--- src/rtl/entry_seq_ctrl.sv ---
// Digit-entry sequencer: edits a digit with two keys and commits it to a shared 16x4 RAM.
// It also periodically scans a six-word window of that RAM into the display register.
module entry_seq_ctrl #(
    parameter int NUM_MAX  = 9,
    parameter int SCAN_DIV = 16
) (
    input  logic        CLOCK_50,
    input  logic        reset,
    input  logic [1:0]  KEY,
    output logic        ram_we,
    output logic [3:0]  ram_addr,
    output logic [3:0]  ram_wdata,
    input  logic [3:0]  ram_rdata,
    output logic [3:0]  num,
    output logic [3:0]  addr,
    output logic [23:0] disp,
    output logic        busy
);

    localparam logic [1:0] IDLE   = 2'd0;
    localparam logic [1:0] COMMIT = 2'd1;
    localparam logic [1:0] SCAN   = 2'd2;

    localparam int            TW         = $clog2(SCAN_DIV);
    localparam logic [TW-1:0] TIMER_LAST = TW'(SCAN_DIV - 1);
    localparam logic [3:0]    NUM_TOP    = 4'(NUM_MAX);

    logic [1:0]    key_s1, key_s2, key_d;
    logic          inc_p, adv_p;
    logic          inc_pend, adv_pend;
    logic [1:0]    state;
    logic [TW-1:0] scan_timer;
    logic          scan_req;
    logic [3:0]    base;
    logic [2:0]    scan_cnt;
    logic          start_commit, start_scan;
    logic [3:0]    scan_base_next;
    logic [3:0]    num_src;

    assign inc_p          = key_s2[1] & ~key_d[1];
    assign adv_p          = key_s2[0] & ~key_d[0];
    assign start_commit   = (state == IDLE) && adv_pend;
    assign start_scan     = (state == IDLE) && !adv_pend && scan_req;
    assign scan_base_next = (addr < 4'd6) ? 4'd0 : addr - 4'd5;
    assign num_src        = (state == COMMIT) ? 4'd0 : num;
    assign busy           = (state != IDLE);

    always_ff @(posedge CLOCK_50) begin
        if (reset) begin
            key_s1 <= '0;
            key_s2 <= '0;
            key_d  <= '0;
        end else begin
            key_s1 <= KEY;
            key_s2 <= key_s1;
            key_d  <= key_s2;
        end
    end

    // An increment seen in the cycle a commit is taken is dropped so the committed digit is the one shown.
    always_ff @(posedge CLOCK_50) begin
        if (reset) begin
            inc_pend <= 1'b0;
            adv_pend <= 1'b0;
        end else begin
            inc_pend <= start_commit ? 1'b0 : inc_p;
            adv_pend <= start_commit ? 1'b0 : (adv_pend | adv_p);
        end
    end

    // A press landing during COMMIT counts toward the fresh digit rather than being lost.
    always_ff @(posedge CLOCK_50) begin
        if (reset) begin
            num  <= '0;
            addr <= '0;
        end else begin
            if (inc_pend && !start_commit)
                num <= (num_src == NUM_TOP) ? 4'd0 : num_src + 4'd1;
            else if (state == COMMIT)
                num <= 4'd0;
            if (state == COMMIT)
                addr <= addr + 4'd1;
        end
    end

    always_ff @(posedge CLOCK_50) begin
        if (reset) begin
            scan_timer <= '0;
            scan_req   <= 1'b0;
        end else begin
            scan_timer <= (scan_timer == TIMER_LAST) ? '0 : scan_timer + 1'b1;
            if (scan_timer == TIMER_LAST)
                scan_req <= 1'b1;
            else if (start_scan)
                scan_req <= 1'b0;
        end
    end

    // Scan cycle k presents base+k; the word read for cycle k arrives and is captured in cycle k+1.
    always_ff @(posedge CLOCK_50) begin
        if (reset) begin
            state     <= IDLE;
            ram_we    <= 1'b0;
            ram_addr  <= '0;
            ram_wdata <= '0;
            disp      <= '0;
            base      <= '0;
            scan_cnt  <= '0;
        end else begin
            ram_we <= 1'b0;
            case (state)
                IDLE: begin
                    if (start_commit) begin
                        state     <= COMMIT;
                        ram_we    <= 1'b1;
                        ram_addr  <= addr;
                        ram_wdata <= num;
                    end else if (start_scan) begin
                        state    <= SCAN;
                        base     <= scan_base_next;
                        ram_addr <= scan_base_next;
                        scan_cnt <= '0;
                    end
                end
                COMMIT: state <= IDLE;
                SCAN: begin
                    if (scan_cnt < 3'd5)
                        ram_addr <= base + 4'(scan_cnt) + 4'd1;
                    case (scan_cnt)
                        3'd1:    disp[3:0]   <= ram_rdata;
                        3'd2:    disp[7:4]   <= ram_rdata;
                        3'd3:    disp[11:8]  <= ram_rdata;
                        3'd4:    disp[15:12] <= ram_rdata;
                        3'd5:    disp[19:16] <= ram_rdata;
                        3'd6:    disp[23:20] <= ram_rdata;
                        default: ;
                    endcase
                    if (scan_cnt == 3'd6)
                        state <= IDLE;
                    else
                        scan_cnt <= scan_cnt + 3'd1;
                end
                default: state <= IDLE;
            endcase
        end
    end

endmodule
--- config.mk ---
export PLATFORM = asap7
export DESIGN_NAME = entry_seq_ctrl
export DESIGN_NICKNAME = d
export VERILOG_FILES = /design/src/rtl/entry_seq_ctrl.sv
export SDC_FILE = /design/constraint.sdc
export NUM_CORES = 1
export LEC_CHECK = 0
export BUFFER_PORTS_ARGS = -buffer_cell BUFx2_ASAP7_75t_R
export CORE_MARGIN = 1
export CORE_UTILIZATION = 55
export CORNER = TC
export CTS_CLUSTER_DIAMETER = 5
export DETAILED_ROUTE_END_ITERATION = 8
export PLACE_DENSITY = 0.79
export SYNTH_ARGS = -nofsm -noshare
export SYNTH_HDL_FRONTEND = slang
export SYNTH_SLANG_ARGS = --single-unit
--- constraint.sdc ---
# times in ps, capacitances in fF
create_clock -name CLOCK_50 -period 320 [get_ports CLOCK_50]
set_clock_uncertainty 15 [all_clocks]
set_input_delay 16 -clock CLOCK_50 [delete_from_list [all_inputs] [get_ports CLOCK_50]]
set_output_delay 16 -clock CLOCK_50 [all_outputs]
set_load 2 [all_outputs]
# ---- Word level (Yosys, flattened, before mapping)
# Index checks and enable logic that the tools add are counted.
dict set report totals {
  register_bits 63
  in_bits 8
  out_inout_bits 42
  word_cells 96
}
dict set report op_classes {
  n_addsub 7
  order_cmp 2
  eq_ne 16
  muxes 19
  bitwise_logic 7
  reduce_logical 24
}
# operator n
set op_table {}
lappend op_table {{$mux W4} 7}
lappend op_table {{$add A4 B1 Y4 const B} 4}
lappend op_table {{$reduce_and A2 Y1} 8}
lappend op_table {{$ne A2 B2 Y1 const B} 5}
lappend op_table {{$eq A3 B3 Y1 const B} 3}
lappend op_table {{$mux W3} 3}
lappend op_table {{$eq A4 B4 Y1 const B} 2}
lappend op_table {{$pmux W4 S2} 1}
lappend op_table {{$eq A3 B2 Y1 const B} 2}
lappend op_table {{$mux W2} 3}
lappend op_table {{$pmux W3 S2} 1}
lappend op_table {{$reduce_and A3 Y1} 2}
lappend op_table {{$reduce_bool A2 Y1} 3}
lappend op_table {{$reduce_or A2 Y1} 3}
lappend op_table {{$add A4 B3 Y4} 1}
lappend op_table {{$logic_and A1 B1 Y1} 4}
lappend op_table {{$lt A4 B3 Y1 const B} 1}
lappend op_table {{$not A1 Y1} 4}
lappend op_table {{$pmux W2 S2} 1}
lappend op_table {{$reduce_and A4 Y1} 1}
lappend op_table {{$sub A4 B3 Y4 const B} 1}
lappend op_table {{$add A3 B1 Y3 const B} 1}
lappend op_table {{$eq A3 B1 Y1 const B} 1}
lappend op_table {{$lt A3 B3 Y1 const B} 1}
lappend op_table {{other kinds (8)} 12}

# ---- Longest topological paths before layout
# Gate-level depths: netlist of run 1.
dict set report depth {
  word_depth 6
  depth_mapped 8
}

# ---- Worst setup path after synthesis of run 1
# No wires, ideal clock.
dict set report synth_timing {
  path_kind {flip-flop to flip-flop}
  startpoint {reg scan_cnt[0]}
  endpoint {reg ram_addr[2]}
  setup_time_ps 20.7
  arrival_time_ps 254.6
  t_required_ps 284.3
  path_slack_ps 29.7
  stages_incl_launch_ff 9
  path_cell_list {DFFHQNx1 > BUFx6f > AND2x2 > FAx1 > XOR2x2 > XNOR2x2 > OA21x2 > AO32x1 > NOR2x1}
}
dict set report synth_via {
  elab_chain_cells 4
}
# item line
set synth_rtl {}
lappend synth_rtl {{from (decl)} 35} ;# logic [2:0] scan_cnt;
lappend synth_rtl {{from (signal assigned)} 141} ;# scan_cnt <= scan_cnt + 3'd1;
lappend synth_rtl {{$add A4 B3 Y4} 128} ;# ram_addr <= base + 4'(scan_cnt) + 4'd1;
lappend synth_rtl {{$add A4 B1 Y4} 128}
lappend synth_rtl {{$mux W4} 127} ;# if (scan_cnt < 3'd5)
lappend synth_rtl {{$pmux W4 S2} 111} ;# case (state)
lappend synth_rtl {{to (signal assigned)} 116} ;# ram_addr <= addr;
lappend synth_rtl {{to (signal assigned)} 121} ;# ram_addr <= scan_base_next;
lappend synth_rtl {{to (signal assigned)} 128}
lappend synth_rtl {{to (decl)} 11} ;# output logic [3:0] ram_addr,
# Several ways; a longest one is shown, not always the timed one. The select of a mux whose other input is x is not followed.
# A chain may end at the register's enable or synchronous reset.

# ---- Worst setup path in the final report of run 1
# Ends and elaborated chain as after synthesis.

==> flow_metrics.tcl, run 1 <==
set metrics [dict create \
    critical_path.top_delay_family "flip-flops" \
    synth_flop_cell "DFFHQNx1_ASAP7_75t_R" \
    power.density_cell_area_mw_per_mm2 9600 \
    synth-compound-area-share_pct 21.1 \
    post-cts-setup-buffer-count 0 \
    slowest_stage "DFFHQNx1_ASAP7_75t_R" \
    tightest_slew_ps 104 \
    grt_pass1_vias 2666 \
    core_region_area_um2 75.6 \
    finish.cell_count_without_fillers 450 \
    clock.fmax_ghz 3.35 \
    clk_latency_ps 62 \
    critical_path.cell_chain "AND2x2, FAx1, XOR2x2, XNOR2x2, OA21x2, AO32x1, NOR2x1" \
    holdWs_ps 7.77 \
    run_status "complete, no violations" \
    grt_remaining_overflow 0 \
    post_cts_resized 0 \
    cp-end-kind "flop" \
    power.leakage_nw 50.5 \
    final_period_minus_worst_setup_slack_ps 299 \
    detailedPlacementHpwl_um 512 \
    worstSetupStartpointType "flop" \
    synthesized_area_fraction_occupied_by_xor_and_xnor_cells_pct 4.15 \
    cts_root_buffer "BUFx2_ASAP7_75t_R" \
    fin_crit_sh_pct 93.3 \
    detail_route.vias_per_cell 6.30 \
    async_reset_ff_share_pct 0 \
    avgSynthCellArea_um2 0.133 \
    finalWeightedCongestion 0.521 \
    cts_bufs_inserted 9 \
    dr.first_iter.drc_count 56 \
    crit_required_ps 352 \
    post-synth-top-area-fraction_pct 42.9 \
    synth_top_cells_by_area "DFFHQNx1_ASAP7_75t_R, OA211x2_ASAP7_75t_R, NAND2x1_ASAP7_75t_R" \
    largest_family_of_logic_cells_by_synthesized_area "compound AO/OA/AOI/OAI gates" \
    fp.dieW_um 10.8 \
    placed_instances 417 \
    syn_nets 330 \
    path_buf_inv 0 \
    synthTopCellsByCount "DFFHQNx1_ASAP7_75t_R, INVx1_ASAP7_75t_R, OA211x2_ASAP7_75t_R" \
    place.port_buffers 49 \
    tritoncts "done" \
    arithmetic_cell_share_of_the_synthesized_area_counting_full_adders_half_adders_and_majority_gates_pct 0.476 \
    initial_utilization_pct 56.7 \
    drc 0 \
    die_h_um 10.8 \
    synth.yosys.warnings 1 \
    area_growth_pct 16.5 \
    max-vdd-ir-drop_v 0.00280 \
    htree_num_levels 3 \
    post_synth_and_or_nand_nor_area_fraction_pct 20.0 \
    synth_most_common_cell "DFFHQNx1_ASAP7_75t_R" \
    critical_path.max_stage_delay_ps 77 \
    min-delay-path-class "in2reg" \
    n_antenna_cell 0 \
    worstSetupPathType "reg2reg" \
    route.antenna.remaining_nets 0 \
    synth-seq-cells 63 \
    utilization_pct 66.0 \
    slew_viol_final 0 \
    placement_rows 32 \
    synth_largest_area_cell "DFFHQNx1_ASAP7_75t_R" \
    grt_usage_pct 8.04 \
    setup_repair_after_global_routing_missed_its_margin "false" \
    timing.max_cap.violations 0 \
    netlist_instances 321 \
    final_layout_size_suffix_gt1_share_pct 43.5 \
    routed-via-count 2835 \
    routedWlPerCell_um 1.61 \
    clkTransAtPathRegs_ps 32 \
    dieArea_um2 117 \
    seq_area_frac_synth_pct 42.9 \
    critical_path_arrival_ps 331 \
    fin_nets 391 \
    drt_pass1_iterations 4 \
    grt_pass1_wl_mm 1.20 \
    finalSetupViolCount 0 \
    yosys.cell_types.count 37 \
    power.total_uw 479 \
    final_hold_viol_count 0 \
    cts.sink_count 63 \
    cts_max_path_buffers 2 \
    grt_start_max_net_pins 34 \
    postRouteWirelength_um 724 \
    mappedNetlistArea_um2 42.9 \
    slew_headroom_pct 67.6 \
    worstPathMaxFanout 7 \
    tns_ps 0 \
    io_pins 50 \
]
## cell type report
| class | instances | area, um2 |
|---|---|---|
| clock buffer | 14 | 2.14 |
| inverter | 52 | 2.38 |
| multi-input combinational | 183 | 19.6 |
| clock inverter | 1 | 0.102 |
| sequential | 63 | 18.4 |
| fill | 394 | 25.7 |
| tap | 64 | 1.87 |
| timing repair buffer | 73 | 5.47 |
## tightest hold or removal path, delay by kind of cell
kind	cells	cell delay (ps)
compound gates	1	31
buf+inv	3	54
## per-layer routing
layer	global-route usage (%)	vias to the layer above	wire length (um)
M7	0	-	0
M5	3.53	0	32
M6	0	0	0
M1	-	1183	-
M3	15.4	144	340
M4	2.73	39	61
M2	17.8	1469	290
## kinds of logic (layout without fill, tap and decap cells)
family,count (synthesis),after routing
buf+inv,75,140
simple gates,93,93
flops,63,63
xor+xnor,11,11
fa+ha+maj,1,1
compound gates,78,78
## final timing paths
| path | start | to | slack [ps] | cells past startpoint |
|---|---|---|---|---|
| max | scan_cnt[0] | ram_addr[2] | 21 | 7 |
| min | ram_rdata[3] | disp[3] | 8 | 4 |
| max reg2reg | scan_cnt[0] | ram_addr[2] | 21 | 7 |
| min reg2reg | key_s1[1] | key_s2[1] | 33 | 1 |
## where the power goes
group / switching (mW) / internal (mW)
Combinational: 0.0119 / 0.0124
Clock: 0.0859 / 0.131
Sequential: 0.00268 / 0.235
Total: 0.101 / 0.379
## what timing repair did
| action | in CTS | in global routing |
|---|---|---|
| setup endpoints to repair | 0 | 0 |
| hold endpoints to repair | 44 | 2 |
| hold buffers | 16 | 2 |
## registers in the layout (all words and copies together), names as in the netlist, 3 cells and up
register    cells
ram_addr        4
base            4
num             4
ram_wdata       4
addr            4
scan_cnt        3
disp           24
scan_timer      4
## cells in the final DEF, fill, tap and decap left out, types with 2 or more instances in the layout
master                instances
AOI21x1_ASAP7_75t_R           3
NAND2x1_ASAP7_75t_R          29
NOR2x1_ASAP7_75t_R            9
INVx2_ASAP7_75t_R             2
AOI211x1_ASAP7_75t_R          5
OA211x2_ASAP7_75t_R          35
AO32x1_ASAP7_75t_R            3
OAI21x1_ASAP7_75t_R           4
DFFHQNx1_ASAP7_75t_R         63
AND2x4_ASAP7_75t_R            2
BUFx3_ASAP7_75t_R             5
XOR2x2_ASAP7_75t_R            3
XNOR2x2_ASAP7_75t_R           7
OR4x2_ASAP7_75t_R             2
BUFx2_ASAP7_75t_R            76
AND2x2_ASAP7_75t_R           13
OR4x1_ASAP7_75t_R             3
AO21x1_ASAP7_75t_R           15
OR3x1_ASAP7_75t_R            19
AND3x1_ASAP7_75t_R           11
NAND2x2_ASAP7_75t_R           2
BUFx10_ASAP7_75t_R            3
BUFx24_ASAP7_75t_R            2
OA21x2_ASAP7_75t_R            9
INVx1_ASAP7_75t_R            48
## through the flow
stage	area, um2	setup WS, ps
after floorplan	42.9	29.7
after global placement	46.4	29.3
after detailed placement	46.4	25.6
after CTS	49.8	23.3
after global routing	49.9	14.7
final	49.9	21.5
Power figures use the tool's default switching activity.
==> run 2: changes to the inputs <==
--- a/config.mk
+++ b/config.mk
@@ -12,6 +12,8 @@
 export CTS_CLUSTER_DIAMETER = 5
 export DETAILED_ROUTE_END_ITERATION = 8
 export PLACE_DENSITY = 0.79
+export REMOVE_ABC_BUFFERS = 1
+export SLEW_MARGIN = 40
 export SYNTH_ARGS = -nofsm -noshare
 export SYNTH_HDL_FRONTEND = slang
 export SYNTH_SLANG_ARGS = --single-unit
==> constraint.sdc (replaced) <==
# times in ps, capacitances in fF
create_clock -name CLOCK_50 -period 310 [get_ports CLOCK_50]
set_clock_uncertainty 15 [all_clocks]
set_input_delay 15.5 -clock CLOCK_50 [delete_from_list [all_inputs] [get_ports CLOCK_50]]
set_output_delay 15.5 -clock CLOCK_50 [all_outputs]
set_load 2 [all_outputs]
==> flow_metrics.tcl, run 2 (synthesized netlist as in run 1, its figures left out) <==
set metrics [dict create \
    run_status "complete, no violations" \
    tightest_slew_ps 102 \
    routedWlPerCell_um 1.59 \
    clock.fmax_ghz 3.51 \
    power.total_uw 513 \
    fin_crit_sh_pct 91.9 \
    cts.sink_count 63 \
    worst_r2r_startpoint "scan_cnt[1]" \
    final_layout_size_suffix_gt1_share_pct 44.0 \
    max-vdd-ir-drop_v 0.00350 \
    slew_viol_final 0 \
    cts_max_path_buffers 2 \
    htree_num_levels 3 \
    layout.filler_cells 395 \
    finalWeightedCongestion 0.539 \
    worstSetupStartpointType "flop" \
    critical_path_arrival_ps 328 \
    final_period_minus_worst_setup_slack_ps 285 \
    placed_instances 420 \
    slew_headroom_pct 68.1 \
    area_growth_pct 17.5 \
    fp.dieW_um 10.8 \
    grt_start_max_net_pins 48 \
    grt_pass1_vias 2771 \
    dr.first_iter.drc_count 49 \
    largest_register "disp" \
    worstPathMaxFanout 10 \
    power.density_cell_area_mw_per_mm2 10200 \
    dieArea_um2 117 \
    power.leakage_nw 51.3 \
    route.antenna.remaining_nets 0 \
    clk_latency_ps 61 \
    io_pins 50 \
    fin_nets 394 \
    clkTransAtPathRegs_ps 35 \
    final_hold_viol_count 0 \
    n_antenna_cell 0 \
    timing.hold.worst.start "ram_rdata[2]" \
    timing.max_cap.violations 0 \
    worstSetupPathType "reg2reg" \
    drc 0 \
    min_path_cells 4 \
    grt_remaining_overflow 0 \
    routed-via-count 2942 \
    postRouteWirelength_um 720 \
    ff2ff_path_depth 6 \
    die_h_um 10.8 \
    cp-end-kind "flop" \
    crit_required_ps 353 \
    cts_bufs_inserted 9 \
    grt_usage_pct 7.93 \
    min-delay-path-class "in2reg" \
    crit_start "scan_cnt[1]" \
    place.port_buffers 49 \
    drt_pass1_iterations 4 \
    largest_register_ffs 24 \
    mostFrequentLayoutCell "BUFx2_ASAP7_75t_R" \
    tns_ps 0 \
    holdWs_ps 6.14 \
    finish.cell_count_without_fillers 453 \
    placement_rows 32 \
    detailedPlacementHpwl_um 506 \
    setup_repair_after_global_routing_missed_its_margin "false" \
    finalSetupViolCount 0 \
    post-cts-setup-buffer-count 0 \
    cts_root_buffer "BUFx2_ASAP7_75t_R" \
    tritoncts "done" \
    detail_route.vias_per_cell 6.49 \
    utilization_pct 66.6 \
    grt_pass1_wl_mm 1.19 \
    final_cell_mix "BUFx2_ASAP7_75t_R, DFFHQNx1_ASAP7_75t_R, INVx1_ASAP7_75t_R, OA211x2_ASAP7_75t_R, NAND2x1_ASAP7_75t_R" \
    initial_utilization_pct 56.7 \
    core_region_area_um2 75.6 \
]
run 2: cell types whose count changed in the layout (fill, tap and decap cells not counted):
cell / before / now
BUFx3_ASAP7_75t_R: 5 / 9
BUFx10_ASAP7_75t_R: 3 / 2
BUFx24_ASAP7_75t_R: 2 / 3
BUFx6f_ASAP7_75t_R: 1 / 0
INVx3_ASAP7_75t_R: 1 / 2
INVx5_ASAP7_75t_R: 1 / 0
run 2: final timing paths:
path / to / slack, ps
worst max-delay path: ram_addr[0] / 25
worst min-delay path: disp[14] / 6
worst max register to register: ram_addr[0] / 25
worst min register to register: inc_pend / 33
run 2: layout make-up:
| class | count | area, um2 | share of cell area, % |
|---|---|---|---|
| clock buffer | 14 | 2.38 | 4.72 |
| clock inverter | 1 | 0.0729 | 0.145 |
| inverter | 52 | 2.38 | 4.72 |
| multi-input combinational | 183 | 19.6 | 38.9 |
| sequential | 63 | 18.4 | 36.5 |
| tap | 64 | 1.87 | 3.71 |
| timing repair buffer | 76 | 5.67 | 11.3 |
run 2: through the flow:
step           worst slack (ps)  cell area (um2)
6_report                   25.0             50.3
5_1_grt                    16.5             50.3
4_1_cts                    25.4             50.3
3_5_place_dp               28.0             46.6
3_3_place_gp               28.5             46.6
2_1_floorplan              7.35             40.3
run 2: where the power goes:
group / leakage, nW / internal (mW) / total [mW] / switching (mW)
registers: 13.9 / 0.243 / 0.245 / 0.00257
clock network: 3.45 / 0.153 / 0.242 / 0.0890
logic: 34.0 / 0.0127 / 0.0253 / 0.0125
total: 51.3 / 0.408 / 0.513 / 0.104
run 2: what timing repair did:
| action | 4_1_cts | 5_1_grt |
|---|---|---|
| hold buffers | 17 | 1 |
| hold endpoints to repair | 40 | 1 |
| resized for setup | 0 | 0 |
run 2: worst max-delay path, stage by stage (launching register included):
cell,delay (ps)
DFFHQNx1_ASAP7_75t_R,71
BUFx3_ASAP7_75t_R,35
AOI211x1_ASAP7_75t_R,29
OR3x1_ASAP7_75t_R,46
AO21x1_ASAP7_75t_R,27
AO21x1_ASAP7_75t_R,21
OA211x2_ASAP7_75t_R,34
run 2: layer usage:
layer,share of wire [%],vias up,wire [um],global-route usage [%]
M1,-,1188,-,-
M2,39,1549,283,18.0
M3,47,163,338,14.9
M4,8.3,42,60,2.16
M5,5.3,0,38,3.83
M6,0,0,0,0
M7,0,-,0,0
==> run 3: changes to the inputs <==
--- a/config.mk
+++ b/config.mk
@@ -7,11 +7,11 @@
 export LEC_CHECK = 0
 export BUFFER_PORTS_ARGS = -buffer_cell BUFx2_ASAP7_75t_R
 export CORE_MARGIN = 1
-export CORE_UTILIZATION = 55
+export CORE_UTILIZATION = 52
 export CORNER = TC
 export CTS_CLUSTER_DIAMETER = 5
 export DETAILED_ROUTE_END_ITERATION = 8
-export PLACE_DENSITY = 0.79
+export PLACE_DENSITY = 0.78
 export REMOVE_ABC_BUFFERS = 1
 export SLEW_MARGIN = 40
 export SYNTH_ARGS = -nofsm -noshare
==> constraint.sdc (replaced) <==
# times in ps, capacitances in fF
create_clock -name CLOCK_50 -period 240 [get_ports CLOCK_50]
set_clock_uncertainty 15 [all_clocks]
set_input_delay 12 -clock CLOCK_50 [delete_from_list [all_inputs] [get_ports CLOCK_50]]
set_output_delay 12 -clock CLOCK_50 [all_outputs]
set_load 2 [all_outputs]
==> flow_metrics.tcl, run 3 (synthesized netlist as in run 1, its figures left out) <==
set metrics [dict create \
    finish.cell_count_without_fillers 497 \
    finalWorstSetupSlack_ps -29.8 \
    cp-end-kind "flop" \
    largest_register_ffs 24 \
    cts_root_buffer "BUFx2_ASAP7_75t_R" \
    place.port_buffers 49 \
    power.density_cell_area_mw_per_mm2 10200 \
    worstSetupStartpointType "flop" \
    tns_ps -516 \
    tightest_slew_ps 59.2 \
    utilization_pct 67.4 \
    drt_pass1_iterations 4 \
    initial_utilization_pct 53.3 \
    final_period_minus_worst_setup_slack_ps 270 \
    fin_area_um2 54.1 \
    placed_instances 456 \
    io_pins 50 \
    drc 0 \
    mostFrequentLayoutCell "BUFx2_ASAP7_75t_R" \
    dpl_cell_area_um2 49.7 \
    layout.filler_cells 405 \
    worstSetupPathType "reg2reg" \
    path_buf_inv 0 \
    finalWeightedCongestion 0.565 \
    n_antenna_cell 0 \
    critical_path.cell_chain "AND2x2, FAx1, XOR2x2, XNOR2x2, OA21x2, AO32x1, NOR2x1" \
    fin_nets 436 \
    slew_viol_final 0 \
    dieArea_um2 123 \
    clk_latency_ps 62 \
    detail_route.vias_per_cell 6.31 \
    routed-via-count 3136 \
    area_growth_pct 26.3 \
    violations "setup timing" \
    grt_usage_pct 8.07 \
    clock.fmax_ghz 3.71 \
    route.antenna.remaining_nets 0 \
    crit_required_ps 272 \
    area_of_the_multi_input_gates_um2 19.9 \
    cts_max_path_buffers 2 \
    finalSetupViolCount 33 \
    postRouteWirelength_um 771 \
    timing.max_cap.violations 0 \
    layout.area.seq_um2 18.4 \
    clkTransAtPathRegs_ps 34 \
    max-vdd-ir-drop_v 0.00249 \
    largest_register "disp" \
    min-delay-path-class "in2reg" \
    final_cell_mix "BUFx2_ASAP7_75t_R, DFFHQNx1_ASAP7_75t_R, INVx1_ASAP7_75t_R, BUFx3_ASAP7_75t_R, OA211x2_ASAP7_75t_R" \
    run_status "finished, violations left" \
    die_h_um 11.1 \
    slew_headroom_pct 81.5 \
    critical_path.max_stage_delay_ps 59 \
    slowest_stage "DFFHQNx1_ASAP7_75t_R" \
    grt_start_max_net_pins 25 \
    placement_rows 33 \
    tritoncts "done" \
    critical_path.top_delay_family "XOR/XNOR gates" \
    htree_num_levels 3 \
    final_hold_viol_count 0 \
    power.leakage_nw 60.9 \
    timing.reg2reg.setup_slack_ps -30 \
    grt_pass1_vias 2949 \
    worstPathMaxFanout 2 \
    final_layout_size_suffix_gt1_share_pct 52.2 \
    dr.first_iter.drc_count 66 \
    routedWlPerCell_um 1.55 \
    fp.dieW_um 11.1 \
    fin_crit_sh_pct 112 \
    critical_path_arrival_ps 302 \
    core_region_area_um2 80.4 \
    setup_repair_after_global_routing_missed_its_margin "true" \
    cts_bufs_inserted 9 \
    detailedPlacementHpwl_um 573 \
    grt_pass1_wl_mm 1.29 \
    grt_remaining_overflow 0 \
    cts.sink_count 63 \
]
## run 3: worst paths after layout
kind | from | endpoint | cells after the start
worst max-delay path | base[0] | ram_addr[2] | 7
worst min-delay path | ram_rdata[0] | disp[16] | 4
worst max register to register | base[0] | ram_addr[2] | 7
worst min register to register | key_s1[0] | key_s2[0] | 1
## run 3: power by group
group	internal (mW)	switching (mW)	total [mW]	leakage, nW
combinational	0.0197	0.0175	0.0373	45.4
clock	0.0870	0.109	0.196	1.59
sequential	0.314	0.00310	0.317	13.9
total	0.421	0.129	0.550	60.9
## run 3: worst min-delay path: stages
cell	delay (ps)
BUFx2_ASAP7_75t_R	15
BUFx2_ASAP7_75t_R	17
BUFx2_ASAP7_75t_R	23
OA211x2_ASAP7_75t_R	32
## run 3: timing repair
action                                  CTS  global route
endpoints found under the setup margin   40            39
hold buffers                             19             0
resized for setup                        25             6
setup buffers                             4             3
pin swaps                                25            14
hold endpoints to repair                 51             0
## run 3: layout make-up
type                    count  area share [%]
well taps                  66            3.56
clock buffers              13            2.32
flip-flops and latches     63            33.9
inverters                  52            4.55
multi-input cells         183            36.9
clock inverters             2           0.269
repair buffers            118            18.5
## run 3: per-layer routing
metal,wire length [um],up-vias,track usage (%)
M1,-,1273,-
M2,296,1652,18.4
M6,0,0,0
M4,67,48,1.97
M5,37,0,4.13
M7,0,-,0
M3,370,163,15.2
## run 3: stage by stage
step	setup slack, ps	total power [mW]	hold slack (ps)
final	-29.8	0.550	3.64
after global routing	-34.0	0.563	-0.508
after CTS	-29.0	0.551	3.12
after detailed placement	-31.6	0.362	19.7
after global placement	-26.6	0.362	19.6
after floorplan	-62.7	0.348	-8.29
